### src/rtl/caterr_pkg.sv
// Shared CATERR constants and FSM encodings.
// Also used by the CATERR delay path.
package caterr_pkg;

    localparam logic [31:0] T_GLITCH_50M_DEF = 32'd2;
    localparam logic [31:0] T_IERR_50M_DEF   = 32'd25000;
    localparam int          CNT_W_DEF        = 16;

    typedef enum logic [2:0] {
        ST_IDLE      = 3'b001,
        ST_MEASURE   = 3'b010,
        ST_IERR_HOLD = 3'b100
    } caterr_state_e;

endpackage

### src/rtl/caterr_decode_if.sv
// Signal bundle between CATERR decoder and its environment.
// master drives the inputs, slave is the decoder.
interface caterr_decode_if;

    logic       iCpuPwrgdDly;
    logic       iCaterr_n;
    logic       iClrStatus;
    logic       oMcerrEvt;
    logic       oIerrEvt;
    logic       oMcerrSticky;
    logic       oIerrSticky;
    logic [7:0] oMcerrCnt;
    logic       oCaterrActive;

    modport master (
        output iCpuPwrgdDly, iCaterr_n, iClrStatus,
        input  oMcerrEvt, oIerrEvt, oMcerrSticky,
        input  oIerrSticky, oMcerrCnt, oCaterrActive
    );

    modport slave (
        input  iCpuPwrgdDly, iCaterr_n, iClrStatus,
        output oMcerrEvt, oIerrEvt, oMcerrSticky,
        output oIerrSticky, oMcerrCnt, oCaterrActive
    );

endinterface

### src/rtl/caterr_sync.sv
// 3-flop synchronizer for raw CATERR_N.
// Force input parks the chain high (line idle).
module caterr_sync (
    input  logic iClk,
    input  logic iRst,
    input  logic iForceHigh,
    input  logic iAsync_n,
    output logic oLevel,
    output logic oFall
);

    logic r_ff1;
    logic r_ff2;
    logic r_ff3;

    // shift raw line through chain; idle level is high
    always_ff @(posedge iClk or posedge iRst) begin
        if (iRst) begin
            r_ff1 <= 1'b1;
            r_ff2 <= 1'b1;
            r_ff3 <= 1'b1;
        end else if (iForceHigh) begin
            r_ff1 <= 1'b1;
            r_ff2 <= 1'b1;
            r_ff3 <= 1'b1;
        end else begin
            r_ff1 <= iAsync_n;
            r_ff2 <= r_ff1;
            r_ff3 <= r_ff2;
        end
    end

    assign oLevel = r_ff2;
    assign oFall  = ~r_ff2 & r_ff3;

endmodule

### src/rtl/caterr_decode.sv
// CATERR_N low-width classifier: short pulse = MCERR,
// held low = IERR. Keeps sticky status and MCERR count.
module caterr_decode
    import caterr_pkg::*;
#(
    parameter logic [31:0] T_GLITCH_50M = T_GLITCH_50M_DEF,
    parameter logic [31:0] T_IERR_50M   = T_IERR_50M_DEF,
    parameter int          CNT_W        = CNT_W_DEF
) (
    input logic            iClk_50M,
    input logic            iRst,
    caterr_decode_if.slave bus
);

    localparam logic [CNT_W-1:0] C_GLITCH = T_GLITCH_50M[CNT_W-1:0];
    localparam logic [CNT_W-1:0] C_IERR   = T_IERR_50M[CNT_W-1:0];
    localparam logic [CNT_W-1:0] C_ONE    = {{(CNT_W-1){1'b0}}, 1'b1};

    caterr_state_e    r_state;
    caterr_state_e    w_state_nxt;
    logic [CNT_W-1:0] r_cnt;
    logic [CNT_W-1:0] w_cnt_nxt;
    logic [CNT_W-1:0] w_cnt_inc;
    logic             r_mcerr_evt;
    logic             r_ierr_evt;
    logic             w_mcerr_nxt;
    logic             w_ierr_nxt;
    logic             r_mcerr_sticky;
    logic             r_ierr_sticky;
    logic [7:0]       r_mcerr_cnt;
    logic             w_level;
    logic             w_fall;
    logic             w_force;

    assign w_force = ~bus.iCpuPwrgdDly;

    caterr_sync u_sync (
        .iClk       (iClk_50M),
        .iRst       (iRst),
        .iForceHigh (w_force),
        .iAsync_n   (bus.iCaterr_n),
        .oLevel     (w_level),
        .oFall      (w_fall)
    );

    // FSM state, width counter and registered event strobes
    always_ff @(posedge iClk_50M or posedge iRst) begin
        if (iRst) begin
            r_state     <= ST_IDLE;
            r_cnt       <= '0;
            r_mcerr_evt <= 1'b0;
            r_ierr_evt  <= 1'b0;
        end else begin
            r_state     <= w_state_nxt;
            r_cnt       <= w_cnt_nxt;
            r_mcerr_evt <= w_mcerr_nxt;
            r_ierr_evt  <= w_ierr_nxt;
        end
    end

    // next state: measure low width, classify on release or at IERR limit
    always_comb begin
        w_state_nxt = r_state;
        w_cnt_nxt   = r_cnt;
        w_mcerr_nxt = 1'b0;
        w_ierr_nxt  = 1'b0;
        w_cnt_inc   = r_cnt + C_ONE;
        unique case (r_state)
            ST_IDLE: begin
                w_cnt_nxt = '0;
                if (w_fall) begin
                    w_state_nxt = ST_MEASURE;
                    w_cnt_nxt   = C_ONE;
                end
            end
            ST_MEASURE: begin
                if (!w_level) begin
                    if (r_cnt != C_IERR) begin
                        w_cnt_nxt = w_cnt_inc;
                    end
                    if (w_cnt_inc == C_IERR) begin
                        w_ierr_nxt  = 1'b1;
                        w_state_nxt = ST_IERR_HOLD;
                    end
                end else begin
                    w_mcerr_nxt = (r_cnt >= C_GLITCH);
                    w_state_nxt = ST_IDLE;
                    w_cnt_nxt   = '0;
                end
            end
            ST_IERR_HOLD: begin
                if (w_level) begin
                    w_state_nxt = ST_IDLE;
                    w_cnt_nxt   = '0;
                end
            end
            default: begin
                w_state_nxt = ST_IDLE;
                w_cnt_nxt   = '0;
            end
        endcase
        if (!bus.iCpuPwrgdDly) begin
            w_state_nxt = ST_IDLE;
            w_cnt_nxt   = '0;
            w_mcerr_nxt = 1'b0;
            w_ierr_nxt  = 1'b0;
        end
    end

    // sticky status and saturating count; clear is applied before a same-cycle event
    always_ff @(posedge iClk_50M or posedge iRst) begin
        if (iRst) begin
            r_mcerr_sticky <= 1'b0;
            r_ierr_sticky  <= 1'b0;
            r_mcerr_cnt    <= 8'd0;
        end else if (bus.iClrStatus) begin
            r_mcerr_sticky <= r_mcerr_evt;
            r_ierr_sticky  <= r_ierr_evt;
            r_mcerr_cnt    <= {7'd0, r_mcerr_evt};
        end else begin
            if (r_mcerr_evt) begin
                r_mcerr_sticky <= 1'b1;
            end
            if (r_ierr_evt) begin
                r_ierr_sticky <= 1'b1;
            end
            if (r_mcerr_evt && (r_mcerr_cnt != 8'hFF)) begin
                r_mcerr_cnt <= r_mcerr_cnt + 8'd1;
            end
        end
    end

    assign bus.oMcerrEvt     = r_mcerr_evt;
    assign bus.oIerrEvt      = r_ierr_evt;
    assign bus.oMcerrSticky  = r_mcerr_sticky;
    assign bus.oIerrSticky   = r_ierr_sticky;
    assign bus.oMcerrCnt     = r_mcerr_cnt;
    assign bus.oCaterrActive = (r_state != ST_IDLE);

endmodule

### src/flat_wrapper.sv
// flat-port wrapper written by rule: the top's interface ports become plain ports
module caterr_decode_flat import caterr_pkg::*;
#(
    parameter logic [31:0] T_GLITCH_50M = T_GLITCH_50M_DEF,
    parameter logic [31:0] T_IERR_50M   = T_IERR_50M_DEF,
    parameter int          CNT_W        = CNT_W_DEF
)
  (iClk_50M, iRst, bus_iCpuPwrgdDly, bus_iCaterr_n, bus_iClrStatus, bus_oMcerrEvt, bus_oIerrEvt, bus_oMcerrSticky, bus_oIerrSticky, bus_oMcerrCnt, bus_oCaterrActive);
  caterr_decode_if bus_i ();
  input logic iClk_50M;
  input logic iRst;
  input wire logic [$bits(bus_i.iCpuPwrgdDly)-1:0] bus_iCpuPwrgdDly;
  input wire logic [$bits(bus_i.iCaterr_n)-1:0] bus_iCaterr_n;
  input wire logic [$bits(bus_i.iClrStatus)-1:0] bus_iClrStatus;
  output wire logic [$bits(bus_i.oMcerrEvt)-1:0] bus_oMcerrEvt;
  output wire logic [$bits(bus_i.oIerrEvt)-1:0] bus_oIerrEvt;
  output wire logic [$bits(bus_i.oMcerrSticky)-1:0] bus_oMcerrSticky;
  output wire logic [$bits(bus_i.oIerrSticky)-1:0] bus_oIerrSticky;
  output wire logic [$bits(bus_i.oMcerrCnt)-1:0] bus_oMcerrCnt;
  output wire logic [$bits(bus_i.oCaterrActive)-1:0] bus_oCaterrActive;
  assign bus_i.iCpuPwrgdDly = bus_iCpuPwrgdDly;
  assign bus_i.iCaterr_n = bus_iCaterr_n;
  assign bus_i.iClrStatus = bus_iClrStatus;
  assign bus_oMcerrEvt = bus_i.oMcerrEvt;
  assign bus_oIerrEvt = bus_i.oIerrEvt;
  assign bus_oMcerrSticky = bus_i.oMcerrSticky;
  assign bus_oIerrSticky = bus_i.oIerrSticky;
  assign bus_oMcerrCnt = bus_i.oMcerrCnt;
  assign bus_oCaterrActive = bus_i.oCaterrActive;
  caterr_decode #(.T_GLITCH_50M(T_GLITCH_50M), .T_IERR_50M(T_IERR_50M), .CNT_W(CNT_W)) u_core (.iClk_50M(iClk_50M), .iRst(iRst), .bus(bus_i));
endmodule
### config.mk
export PLATFORM = asap7
export DESIGN_NAME = caterr_decode_flat
export DESIGN_NICKNAME = d
export VERILOG_FILES = /design/src/rtl/caterr_pkg.sv /design/src/rtl/caterr_decode_if.sv /design/src/rtl/caterr_sync.sv /design/src/rtl/caterr_decode.sv /design/src/flat_wrapper.sv
export SDC_FILE = /design/constraint.sdc
export NUM_CORES = 1
export LEC_CHECK = 0
export BUFFER_PORTS_ARGS = -buffer_cell BUFx4_ASAP7_75t_R
export CAP_MARGIN = 5
export CORE_ASPECT_RATIO = 0.75
export CORE_UTILIZATION = 43
export CORNER = TC
export CTS_BUF_LIST = BUFx8_ASAP7_75t_R
export CTS_CLUSTER_SIZE = 30
export DETAILED_ROUTE_END_ITERATION = 12
export GPL_ROUTABILITY_DRIVEN = 0
export HOLD_SLACK_MARGIN = 2.0
export PLACE_DENSITY = 0.7
export SLEW_MARGIN = 25
export SYNTH_ARGS = -nofsm -noshare
export SYNTH_HDL_FRONTEND = slang
export SYNTH_SLANG_ARGS = --single-unit
export TNS_END_PERCENT = 100
### constraint.sdc
# times in ps, capacitances in fF
create_clock -name iClk_50M -period 420 [get_ports iClk_50M]
set_input_delay 21 -clock iClk_50M [delete_from_list [all_inputs] [get_ports iClk_50M]]
set_output_delay 21 -clock iClk_50M [all_outputs]
set_load 0.5 [all_outputs]
==> flow_summary.json, run 1 <==
{
  "cp.arrival_ps": 370,
  "cp_max_fo": 24,
  "holdCritPathClass": "primary input to flip-flop",
  "post_dp_cell_area_um2": 33.48,
  "clk_pin_slew_worst_paths_ps": 15,
  "design.final.nets": 268,
  "ys_async_sr_fraction_pct": 100.0,
  "fillers": 337,
  "n_antenna_cell": 0,
  "die_height_um": 9.171,
  "yosysUniqueCellTypes": 31,
  "fp.dieW_um": 11.56,
  "grt_use_total_pct": 6.288,
  "yosysWarningCount": 1,
  "max_cap_violations": 0,
  "r2r_slack_ps": 90,
  "unrepaired_setup_endpoints_after_global_routing": "no",
  "syn_to_final_growth_pct": 18.10,
  "wl_m2_um": 236,
  "wl_m3_um": 223,
  "number_of_nets_with_antenna_violations_after_routing": 0,
  "seq_area_frac_synth_pct": 43.72,
  "layout_worst_path_cycle_share_pct": 78.51,
  "floorplan.core_area_um2": 66.72,
  "timing_max_transition_violations_final": 0,
  "cpMaxStageDelayCell": "DFFASRHQNx1_ASAP7_75t_R",
  "synth_area_um2": 29.48,
  "cts.sinks": 34,
  "post_drt_via_cell_ratio": 6.560,
  "grt_max_degree": 25,
  "critPathMostFrequentCell": "OR5x1_ASAP7_75t_R",
  "clock-root-buffer": "BUFx8_ASAP7_75t_R",
  "sort_of_element_at_the_end_of_the_critical_path": "flip-flop",
  "p_leak_nw": 27.10,
  "wire_length_of_the_first_global_routing_pass_um": 869,
  "dieArea_um2": 106.0,
  "multiInputGateArea_um2": 14.23,
  "io_buffers": 17,
  "clk_latency_ps": 48,
  "cell_area_after_layout_um2": 34.82,
  "via_count": 2073,
  "design.portCount": 18,
  "status": "finished, final reports clean",
  "path_class": "flip-flop to flip-flop",
  "tns_ps": 0,
  "ys_seq_elements": 34,
  "floorplan.rows": 26,
  "critPathMaxStageDelay_ps": 79,
  "totalPowerFinal_mw": 0.1458,
  "stdcell_count": 316,
  "grt_remaining_overflow": 0,
  "synth_cells": 209,
  "initial_utilization_pct": 44.19,
  "topRoutingLayerUsed": "M5",
  "area.sequential_um2": 12.89,
  "cts_made_buffers": 5,
  "crit_path_cell_trace": "OR5x1 > OR5x1 > OA31x2 > NAND2x2 > OAI22x1",
  "post-route-min-period_ps": 329.7,
  "cts_tree": "built",
  "dr.pass1.iters": 2,
  "final_hold_viol_count": 0,
  "yosysTopAreaCell": "DFFASRHQNx1_ASAP7_75t_R",
  "max-slew-margin-rel_pct": 47.19,
  "crit_required_ps": 461,
  "power.ir.vdd_worst_mv": 1.462,
  "fin_skew_ps": 2.441,
  "htree_num_levels": 2,
  "detailed_route_drc_error_count": 0,
  "drive_gt1_share_pct": 22.73,
  "hpwl_um": 389.4,
  "drt-initial-drc-count": 52,
  "cell_total_after_placement": 305,
  "timing_worst_slew_pin_value_ps": 169.0,
  "ys.flop_type": "DFFASRHQNx1_ASAP7_75t_R",
  "average_cell_area_after_synthesis_um2": 0.1411,
  "routed-wl-m4_um": 50,
  "power.density_nw_per_um2": 4187,
  "totalWireLength_um": 522,
  "yosys-top-cells-area": "DFFASRHQNx1_ASAP7_75t_R 44%, AO21x1_ASAP7_75t_R 5.0%, INVx1_ASAP7_75t_R 4.3%",
  "max_clock_freq_mhz": 3033,
  "cts-root-to-sink-buffers": 2,
  "via_count_of_the_first_global_routing_pass": 1839,
  "synthDominantCellAreaShare_pct": 43.72,
  "setup-violations-final": 0,
  "crit_path_start_kind": "flip-flop",
  "routed_wire_length_per_instance_um": 1.652
}
[report_power, final]
part / switching, mW / internal [mW] / total [mW]
Clock: 0.0365 / 0.0439 / 0.0803
Combinational: 0.00603 / 0.00276 / 0.00881
Sequential: 0.000662 / 0.0560 / 0.0566
Total: 0.0432 / 0.103 / 0.146
[path summary, 6_finish.rpt]
check / endpoint / cells after the start / startpoint
max: u_core.r_cnt[3] / 5 / u_core.r_cnt[7]
min: u_core.u_sync.oLevel / 3 / bus_iCpuPwrgdDly
max reg2reg: u_core.r_cnt[3] / 5 / u_core.r_cnt[7]
min reg2reg: u_core.u_sync.oLevel / 1 / u_core.u_sync.r_ff1
max in group asynchronous: u_core.r_cnt[1] / 3 / iRst
min in group asynchronous: u_core.r_cnt[4] / 2 / iRst
[state kept, by name, indices dropped and copies added, names as in the netlist]
register                 cells
u_core.u_sync.r_ff3          1
u_core.r_cnt                16
u_core.bus.oIerrEvt          1
u_core.bus.oMcerrSticky      1
u_core.u_sync.oLevel         1
u_core.r_state               3
u_core.u_sync.r_ff1          1
u_core.bus.oMcerrEvt         1
u_core.bus.oIerrSticky       1
u_core.bus.oMcerrCnt         8
[synth_stat cells, types with 3 or more instances]
master / instances
AND2x2_ASAP7_75t_R: 3
AND3x1_ASAP7_75t_R: 5
AND4x1_ASAP7_75t_R: 10
AND5x1_ASAP7_75t_R: 4
AO21x1_ASAP7_75t_R: 17
BUFx2_ASAP7_75t_R: 4
BUFx6f_ASAP7_75t_R: 4
DFFASRHQNx1_ASAP7_75t_R: 34
INVx1_ASAP7_75t_R: 29
NAND2x1_ASAP7_75t_R: 12
NOR2x1_ASAP7_75t_R: 10
NOR3x1_ASAP7_75t_R: 5
OA21x2_ASAP7_75t_R: 10
OAI21x1_ASAP7_75t_R: 10
OAI22x1_ASAP7_75t_R: 6
OR2x2_ASAP7_75t_R: 6
OR3x1_ASAP7_75t_R: 14
OR4x1_ASAP7_75t_R: 4
OR5x1_ASAP7_75t_R: 5
XNOR2x2_ASAP7_75t_R: 3
[cells by family after synthesis]
family / Yosys count / synth area share, %
compound gates: 51 / 19.24
xor+xnor: 3 / 1.632
buf+inv: 39 / 7.864
flops: 34 / 43.72
other cells: 1 / 0.1484
simple gates: 81 / 27.40
[final cells by class]
cell class	instances	share of cell area [%]
clock inverter	3	0.7119
inverter	29	3.643
tap	52	4.355
multi-input combinational	135	40.87
clock buffer	5	2.513
tie	34	4.271
sequential	34	37.02
timing repair buffer	24	6.616
[through the flow]
stage | setup slack [ps] | util (%) | hold slack, ps
after CTS | 92.21 | 52.08 | 2.094
final | 90.28 | 52.19 | 5.295
after global routing | 81.10 | 52.19 | 4.111
after global placement | 100.9 | 50.17 | 41.96
after detailed placement | 94.14 | 50.17 | 42.31
after floorplan | 126.0 | - | 15.56
[timing repair]
action | 4_1_cts | 5_1_grt
hold endpoints to repair | 3 | 1
setup buffers | 0 | 0
resized for setup | 0 | 0
hold buffers | 2 | 1
[worst max-delay path: cells and delay by family (launching register included)]
| family | cells | cell delay (ps) |
|---|---|---|
| compound gates | 2 | 87 |
| flops | 1 | 79 |
| simple gates | 3 | 153 |
[cells in the final DEF (no fill, tap or decap), types with 2 or more instances in the layout]
cell type and instances:
OR3x1_ASAP7_75t_R 14, NOR3x1_ASAP7_75t_R 5, OA211x2_ASAP7_75t_R 2, OAI21x1_ASAP7_75t_R 10
AND5x1_ASAP7_75t_R 4, AND4x1_ASAP7_75t_R 10, TIEHIx1_ASAP7_75t_R 34, XNOR2x2_ASAP7_75t_R 3
BUFx4_ASAP7_75t_R 17, NAND2x1_ASAP7_75t_R 12, OR2x2_ASAP7_75t_R 6, AOI21x1_ASAP7_75t_R 2
INVx3_ASAP7_75t_R 2, OR5x1_ASAP7_75t_R 5, BUFx3_ASAP7_75t_R 4, AND2x2_ASAP7_75t_R 3
OAI22x1_ASAP7_75t_R 6, INVx1_ASAP7_75t_R 29, DFFASRHQNx1_ASAP7_75t_R 34, AO21x1_ASAP7_75t_R 17
BUFx2_ASAP7_75t_R 3, OR4x1_ASAP7_75t_R 4, BUFx8_ASAP7_75t_R 5, AND3x1_ASAP7_75t_R 5
OA21x2_ASAP7_75t_R 10, NOR2x1_ASAP7_75t_R 10
[layer usage]
metal	up-vias	global-route usage, %
M4	18	2.184
M2	1134	16.50
M6	0	0
M3	116	10.67
M5	0	1.674
M7	-	0
M1	805	-
(Power assumes the default switching activity.)
==> run 2: changes to the inputs <==
Settings changed: ABC_AREA set to 1, PLACE_DENSITY 0.7 to 0.72.
Clock period 420 ps to 290 ps, I/O delays scaled along.
==> run 2 against run 1 <==
Effect of this change: via count grew 31%; hold slack lost 1.4 ps; cell area grew 34%; global-route usage grew 1.0 points; non-clock buffer count grew 42; combinational power grew 100%; utilization grew 3.4 points; total power grew 45%; synthesized cell count grew 33%; maximum frequency grew 17%; sequential share of layout area shrank 9.5 points; cell count grew 37%; largest power group unchanged.
==> flow_summary.json, run 2 <==
{
  "io_buffers": 17,
  "cts-root-to-sink-buffers": 2,
  "max-slew-margin-rel_pct": 57.03,
  "hpwl_um": 590.6,
  "crit_required_ps": 318,
  "yosys.area_share.simple_pct": 37.31,
  "cp_max_fo": 4,
  "power.density_nw_per_um2": 4512,
  "layout_worst_path_cycle_share_pct": 96.83,
  "clock-root-buffer": "BUFx8_ASAP7_75t_R",
  "critPathMaxStageDelay_ps": 82,
  "grt_remaining_overflow": 0,
  "clk_latency_ps": 48,
  "sort_of_element_at_the_end_of_the_critical_path": "flip-flop",
  "ys_async_sr_fraction_pct": 100.0,
  "layout_setup_ws_ps": 9.182,
  "path_class": "flip-flop to flip-flop",
  "yosysWarningCount": 1,
  "most_flops_register": "u_core.r_cnt",
  "dp_worst_setup_slack_ps": -4.883,
  "final_hold_viol_count": 0,
  "timing_worst_slew_pin_value_ps": 137.5,
  "status": "finished, final reports clean",
  "internal_power_of_the_cells_mw": 0.1480,
  "net-switching-power_mw": 0.06297,
  "synthDominantCellAreaShare_pct": 34.42,
  "hold_path_startpoint": "bus_iCpuPwrgdDly",
  "dr.pass1.iters": 4,
  "r2r_slack_ps": 9,
  "fraction_of_power_consumed_by_the_clock_network_pct": 52.5,
  "cp-startpoint": "u_core.r_cnt[4]",
  "yosysTopAreaCell": "DFFASRHQNx1_ASAP7_75t_R",
  "finish.utilization_pct": 55.57,
  "cp.arrival_ps": 309,
  "mostFrequentLayoutCells": "41 x BUFx3_ASAP7_75t_R, 40 x INVx1_ASAP7_75t_R, 37 x NOR2x1_ASAP7_75t_R",
  "sequentialPowerShare_pct": 39.0,
  "max_cap_violations": 0,
  "crit_path_cell_trace": "NOR2x2 > BUFx3 > NAND3x1 > INVx1 > NAND2x1 > NAND2x1 > NAND2x1 > NOR3x1 > OAI21x1",
  "design.final.nets": 380,
  "detailed_route_drc_error_count": 0,
  "max_clock_freq_mhz": 3561,
  "synth-adder-area-share_pct": 0,
  "design.portCount": 18,
  "m4_track_demand_over_resource_pct": 1.692,
  "drive_gt1_share_pct": 33.60,
  "most_common_cell_after_layout_fill_and_taps_aside": "BUFx3_ASAP7_75t_R",
  "timing_max_transition_violations_final": 0,
  "via_count_of_the_first_global_routing_pass": 2489,
  "yosys.cell_count.top_type": "INVx1_ASAP7_75t_R",
  "crit_path_start_kind": "flip-flop",
  "holdCritPathClass": "primary input to flip-flop",
  "fin_skew_ps": 2.458,
  "dieArea_um2": 128.8,
  "seq_area_frac_synth_pct": 34.42,
  "critPathMostFrequentCell": "NAND2x1_ASAP7_75t_R",
  "cts_tree": "built",
  "synth_cells": 279,
  "timing.rr.start": "u_core.r_cnt[4]",
  "synth_area_um2": 37.44,
  "number_of_flip_flops_in_the_largest_register": 16,
  "fp.dieW_um": 12.77,
  "cpMaxStageDelayCell": "DFFASRHQNx1_ASAP7_75t_R",
  "via_count": 2713,
  "yosysUniqueCellTypes": 35,
  "post_drt_via_cell_ratio": 6.266,
  "wire_length_of_the_first_global_routing_pass_um": 1209,
  "ys_seq_elements": 34,
  "main_combinational_cell_family_by_area_after_synthesis": "simple AND/OR/NAND/NOR gates",
  "floorplan.rows": 29,
  "htree_num_levels": 2,
  "syn_to_final_growth_pct": 24.88,
  "synth_top_cells_by_count": "40 x INVx1_ASAP7_75t_R, 35 x NOR2x1_ASAP7_75t_R, 34 x DFFASRHQNx1_ASAP7_75t_R, 30 x NAND2x1_ASAP7_75t_R, 12 x OAI22x1_ASAP7_75t_R",
  "compound_gate_portion_of_the_synthesized_area_pct": 14.80,
  "ys.flop_type": "DFFASRHQNx1_ASAP7_75t_R",
  "grt_use_total_pct": 7.322,
  "groute.layer.m3.usage_pct": 13.90,
  "totalWireLength_um": 748,
  "power.ir.vdd_worst_mv": 2.799,
  "die_height_um": 10.08,
  "cts.sinks": 34,
  "routed_wire_length_per_instance_um": 1.727,
  "average_cell_area_after_synthesis_um2": 0.1342,
  "p_leak_nw": 42.25,
  "clk_pin_slew_worst_paths_ps": 15,
  "netSwitchingFraction_pct": 29.85,
  "cts_made_buffers": 5,
  "floorplan.core_area_um2": 84.14,
  "yosys-top-cells-area": "DFFASRHQNx1_ASAP7_75t_R 34%, NOR2x1_ASAP7_75t_R 8.2%, NAND2x1_ASAP7_75t_R 7.0%",
  "grt-busiest-layer": "M2",
  "comb_power_share_pct": 8.5,
  "post_synth_xor_area_fraction_pct": 4.361,
  "n_antenna_cell": 0,
  "post-route-min-period_ps": 280.8,
  "gr-usage-m2_pct": 19.05,
  "setup-violations-final": 0,
  "initial_utilization_pct": 44.50,
  "grt_max_degree": 22,
  "unrepaired_setup_endpoints_after_global_routing": "no",
  "drt-initial-drc-count": 32,
  "number_of_nets_with_antenna_violations_after_routing": 0
}
run 2: stage by stage:
stage / power [mW] / instances / hold slack (ps) / cell area (µm²) / setup TNS, ps
detailed placement: 0.1009 / 409 / 37.55 / 44.02 / -6.627
floorplan: 0.09639 / 312 / 9.062 / 38.88 / 0
CTS: 0.2114 / 422 / 3.996 / 45.49 / 0
global route: 0.2184 / 433 / 3.483 / 46.76 / 0
finish: 0.2110 / 433 / 3.859 / 46.76 / 0
global placement: 0.1008 / 409 / 37.36 / 44.02 / -2.309
run 2: kinds of logic (layout without fill, tap and decap cells):
family	Yosys count	count (layout)
XOR/XNOR	10	10
other	1	34
buffers and inverters	55	116
flip-flops	34	34
AO/OA/AOI/OAI	48	48
AND/OR/NAND/NOR	131	133
run 2: final timing paths:
path,end,depth (start not counted)
setup / recovery,u_core.r_state[1],9
hold / removal,u_core.u_sync.r_ff3,3
setup reg to reg,u_core.r_state[1],9
hold reg to reg,u_core.u_sync.oLevel,1
max in group asynchronous,u_core.r_cnt[12],3
min in group asynchronous,u_core.r_cnt[0],2
run 2: layout make-up:
class / instances / area [µm²]
clock buffers: 5 / 0.8748
clock inverters: 2 / 0.1166
fillers: 428 / 37.38
inverters: 43 / 1.925
multi-input cells: 191 / 21.51
flip-flops and latches: 34 / 12.89
well taps: 58 / 1.691
tie cells: 34 / 1.487
repair buffers: 66 / 6.269
run 2: power by group through the flow:
stage                     clock (mW)  sequential (mW)  combinational [mW]
after CTS                      0.112           0.0823              0.0176
after detailed placement           0           0.0843              0.0166
final                          0.111           0.0823              0.0179
after floorplan                    0           0.0842              0.0121
after global placement             0           0.0843              0.0165
after global routing           0.117           0.0822              0.0191
run 2: repair_timing:
item | 4_1_cts | 5_1_grt
hold buffers | 3 | 0
setup buffers | 3 | 9
pin swaps | 0 | 6
setup endpoints to repair | 1 | 3
hold endpoints to repair | 3 | 0
resized for setup | 0 | 2
gates cloned | 0 | 2
run 2: metal layers:
layer / share of wire, % / up-vias / routed length, µm
M1: - / 1040 / -
M2: 44 / 1500 / 326
M3: 46 / 157 / 343
M4: 9.4 / 16 / 70
M5: 0.94 / 0 / 7
M6: 0 / 0 / 0
M7: 0 / - / 0
run 2: critical path, delay by kind of cell, from the launching register on:
kind                   cells  cell delay (ps)
buffers and inverters      2               48
and+or+nand+nor            6              116
DFF                        1               82
AOI/OAI and AO/OA          1               14
==> run 3: changes to the inputs <==
Settings changed: CELL_PAD_IN_SITES_DETAIL_PLACEMENT set to 0, CELL_PAD_IN_SITES_GLOBAL_PLACEMENT set to 1, PLACE_DENSITY 0.72 to 0.84.
==> run 3 against run 2 <==
Effect of this change: sequential power barely moved; combinational power barely moved; critical path depth rose by 1; clock-buffer cell count did not move; register-to-register slack got worse by 8 ps; die area did not move; cell count fell by 1.2%; cell area fell by 0.56%; utilization fell by 0.31 points; maximum frequency fell by 2.7%; critical path type unchanged; largest power group unchanged.
==> flow_summary.json, run 3 (synthesis gave the netlist of run 2 again) <==
{
  "design.final.nets": 374,
  "most_flops_register": "u_core.r_cnt",
  "clock-root-buffer": "BUFx8_ASAP7_75t_R",
  "floorplan.rows": 29,
  "cts.sinks": 34,
  "cp.arrival_ps": 318,
  "clk_latency_ps": 48,
  "crit_required_ps": 319,
  "crit_path_cell_trace": "NOR2x2 > NAND2x2 > NOR2x2 > NAND2x2 > INVx2 > NOR2x1 > NAND2x1 > NOR2x1 > NAND3x1 > OAI21x1",
  "mostFrequentLayoutCells": "39 x INVx1_ASAP7_75t_R, 36 x NOR2x1_ASAP7_75t_R, 34 x DFFASRHQNx1_ASAP7_75t_R, 34 x TIEHIx1_ASAP7_75t_R, 33 x BUFx3_ASAP7_75t_R",
  "die_height_um": 10.08,
  "via_count": 2642,
  "path_class": "flip-flop to flip-flop",
  "final_hold_viol_count": 0,
  "hpwl_um": 573.4,
  "post-route-min-period_ps": 288.5,
  "floorplan.core_area_um2": 84.14,
  "fin_skew_ps": 2.348,
  "dr.pass1.iters": 3,
  "io_buffers": 17,
  "holdCritPathClass": "primary input to flip-flop",
  "routed_wire_length_per_instance_um": 1.687,
  "hold_slack_ps": 3.078,
  "sort_of_element_at_the_end_of_the_critical_path": "flip-flop",
  "initial_utilization_pct": 44.50,
  "htree_num_levels": 2,
  "timing.rr.start": "u_core.r_cnt[0]",
  "cts_made_buffers": 5,
  "cp-startpoint": "u_core.r_cnt[0]",
  "worst-path-buf-inv": 1,
  "timing_max_transition_violations_final": 0,
  "critical_path.top_delay_family": "simple AND/OR/NAND/NOR gates",
  "via_count_of_the_first_global_routing_pass": 2382,
  "topRoutingLayerUsed": "M5",
  "dieArea_um2": 128.8,
  "max-slew-margin-rel_pct": 42.44,
  "number_of_nets_with_antenna_violations_after_routing": 0,
  "clk_pin_slew_worst_paths_ps": 16,
  "fillers": 451,
  "status": "finished, final reports clean",
  "layout_worst_path_cycle_share_pct": 99.48,
  "critPathMaxStageDelay_ps": 81,
  "power.ir.vdd_worst_mv": 2.505,
  "grt_use_total_pct": 6.978,
  "p_leak_nw": 41.87,
  "most_common_cell_after_layout_fill_and_taps_aside": "INVx1_ASAP7_75t_R",
  "post_drt_via_cell_ratio": 6.173,
  "routed-wl-m4_um": 61,
  "number_of_flip_flops_in_the_largest_register": 16,
  "totalWireLength_um": 722,
  "hold_path_startpoint": "bus_iCpuPwrgdDly",
  "grt_max_degree": 19,
  "max_clock_freq_mhz": 3466,
  "wl_m2_um": 327,
  "cts-root-to-sink-buffers": 2,
  "n_antenna_cell": 0,
  "cts_tree": "built",
  "timing_worst_slew_pin_value_ps": 184.2,
  "totalPowerFinal_mw": 0.2213,
  "detailed_route_drc_error_count": 0,
  "drt-initial-drc-count": 38,
  "max_cap_violations": 0,
  "power.density_nw_per_um2": 4759,
  "drive_gt1_share_pct": 32.97,
  "setup-violations-final": 0,
  "design.portCount": 18,
  "wl_m3_um": 326,
  "crit_path_start_kind": "flip-flop",
  "syn_to_final_growth_pct": 24.18,
  "wire_length_of_the_first_global_routing_pass_um": 1147,
  "unrepaired_setup_endpoints_after_global_routing": "yes",
  "cpMaxStageDelayCell": "DFFASRHQNx1_ASAP7_75t_R",
  "fp.dieW_um": 12.77,
  "grt_remaining_overflow": 0,
  "cp_max_fo": 5
}
[run 3: cell count changes in the layout (fill, tap and decap cells not counted)]
cell,previous run,this run
BUFx3_ASAP7_75t_R,41,33
BUFx6f_ASAP7_75t_R,5,8
INVx1_ASAP7_75t_R,40,39
INVx2_ASAP7_75t_R,5,4
INVx3_ASAP7_75t_R,0,2
INVx5_ASAP7_75t_R,0,1
NAND2x1_ASAP7_75t_R,29,30
NAND2x2_ASAP7_75t_R,10,9
NOR2x1_ASAP7_75t_R,37,36
[run 3: timing repair]
| item | in CTS | in global routing |
|---|---|---|
| cloned | 1 | 0 |
| resized for setup | 0 | 2 |
| setup buffers | 2 | 9 |
| pin swaps | 1 | 11 |
| endpoints found under the setup margin | 1 | 12 |
| hold buffers | 3 | 0 |
| endpoints found under the hold margin | 3 | 0 |
[run 3: through the flow]
| stage | worst slack, ps | std cells | util [%] | setup TNS, ps | cell area [µm²] |
|---|---|---|---|---|---|
| floorplan | 10.13 | 312 | - | 0 | 38.88 |
| global placement | 0.2195 | 405 | 52.17 | 0 | 43.90 |
| detailed placement | -2.541 | 405 | 52.17 | -2.541 | 43.90 |
| CTS | 3.639 | 419 | 54.08 | 0 | 45.50 |
| global route | -7.916 | 428 | 55.26 | -15.18 | 46.50 |
| finish | 1.498 | 428 | 55.26 | 0 | 46.50 |
[run 3: power breakdown]
group,switching [mW],total [mW],internal [mW]
Clock,0.0575,0.121,0.0637
Combinational,0.0117,0.0179,0.00617
Sequential,0.000910,0.0823,0.0814
[run 3: path summary, 6_finish.rpt]
kind                                           end  slack (ps)  depth (start not counted)
setup / recovery                 u_core.r_state[2]           1                         10
hold / removal                 u_core.u_sync.r_ff3           3                          3
setup reg to reg                 u_core.r_state[2]           1                         10
max in group asynchronous  u_core.bus.oMcerrCnt[5]         180                          3
hold reg to reg               u_core.u_sync.oLevel          50                          1
min in group asynchronous  u_core.bus.oMcerrCnt[7]          16                          2
[run 3: per-layer routing]
layer,track usage (%),up-vias
M7,0,-
M6,0,0
M5,0.9875,0
M4,1.876,14
M3,12.58,113
M2,18.62,1486
M1,-,1029
[run 3: worst min-delay path: cells and delay by family]
kind                   cells  cell delay [ps]
buffers and inverters      2               39
and+or+nand+nor            1               10
[run 3: final cells by class]
cell class                      count  area [µm²]  share of cell area [%]
Multi-Input combinational cell    190       21.36                   45.94
Sequential cell                    34       12.89                   27.72
Tap cell                           58       1.691                   3.638
Tie cell                           34       1.487                   3.198
Inverter                           43       1.939                   4.171
Timing Repair Buffer               61       6.007                   12.92
Clock buffer                        5      0.8748                   1.881
Clock inverter                      3      0.2479                  0.5331
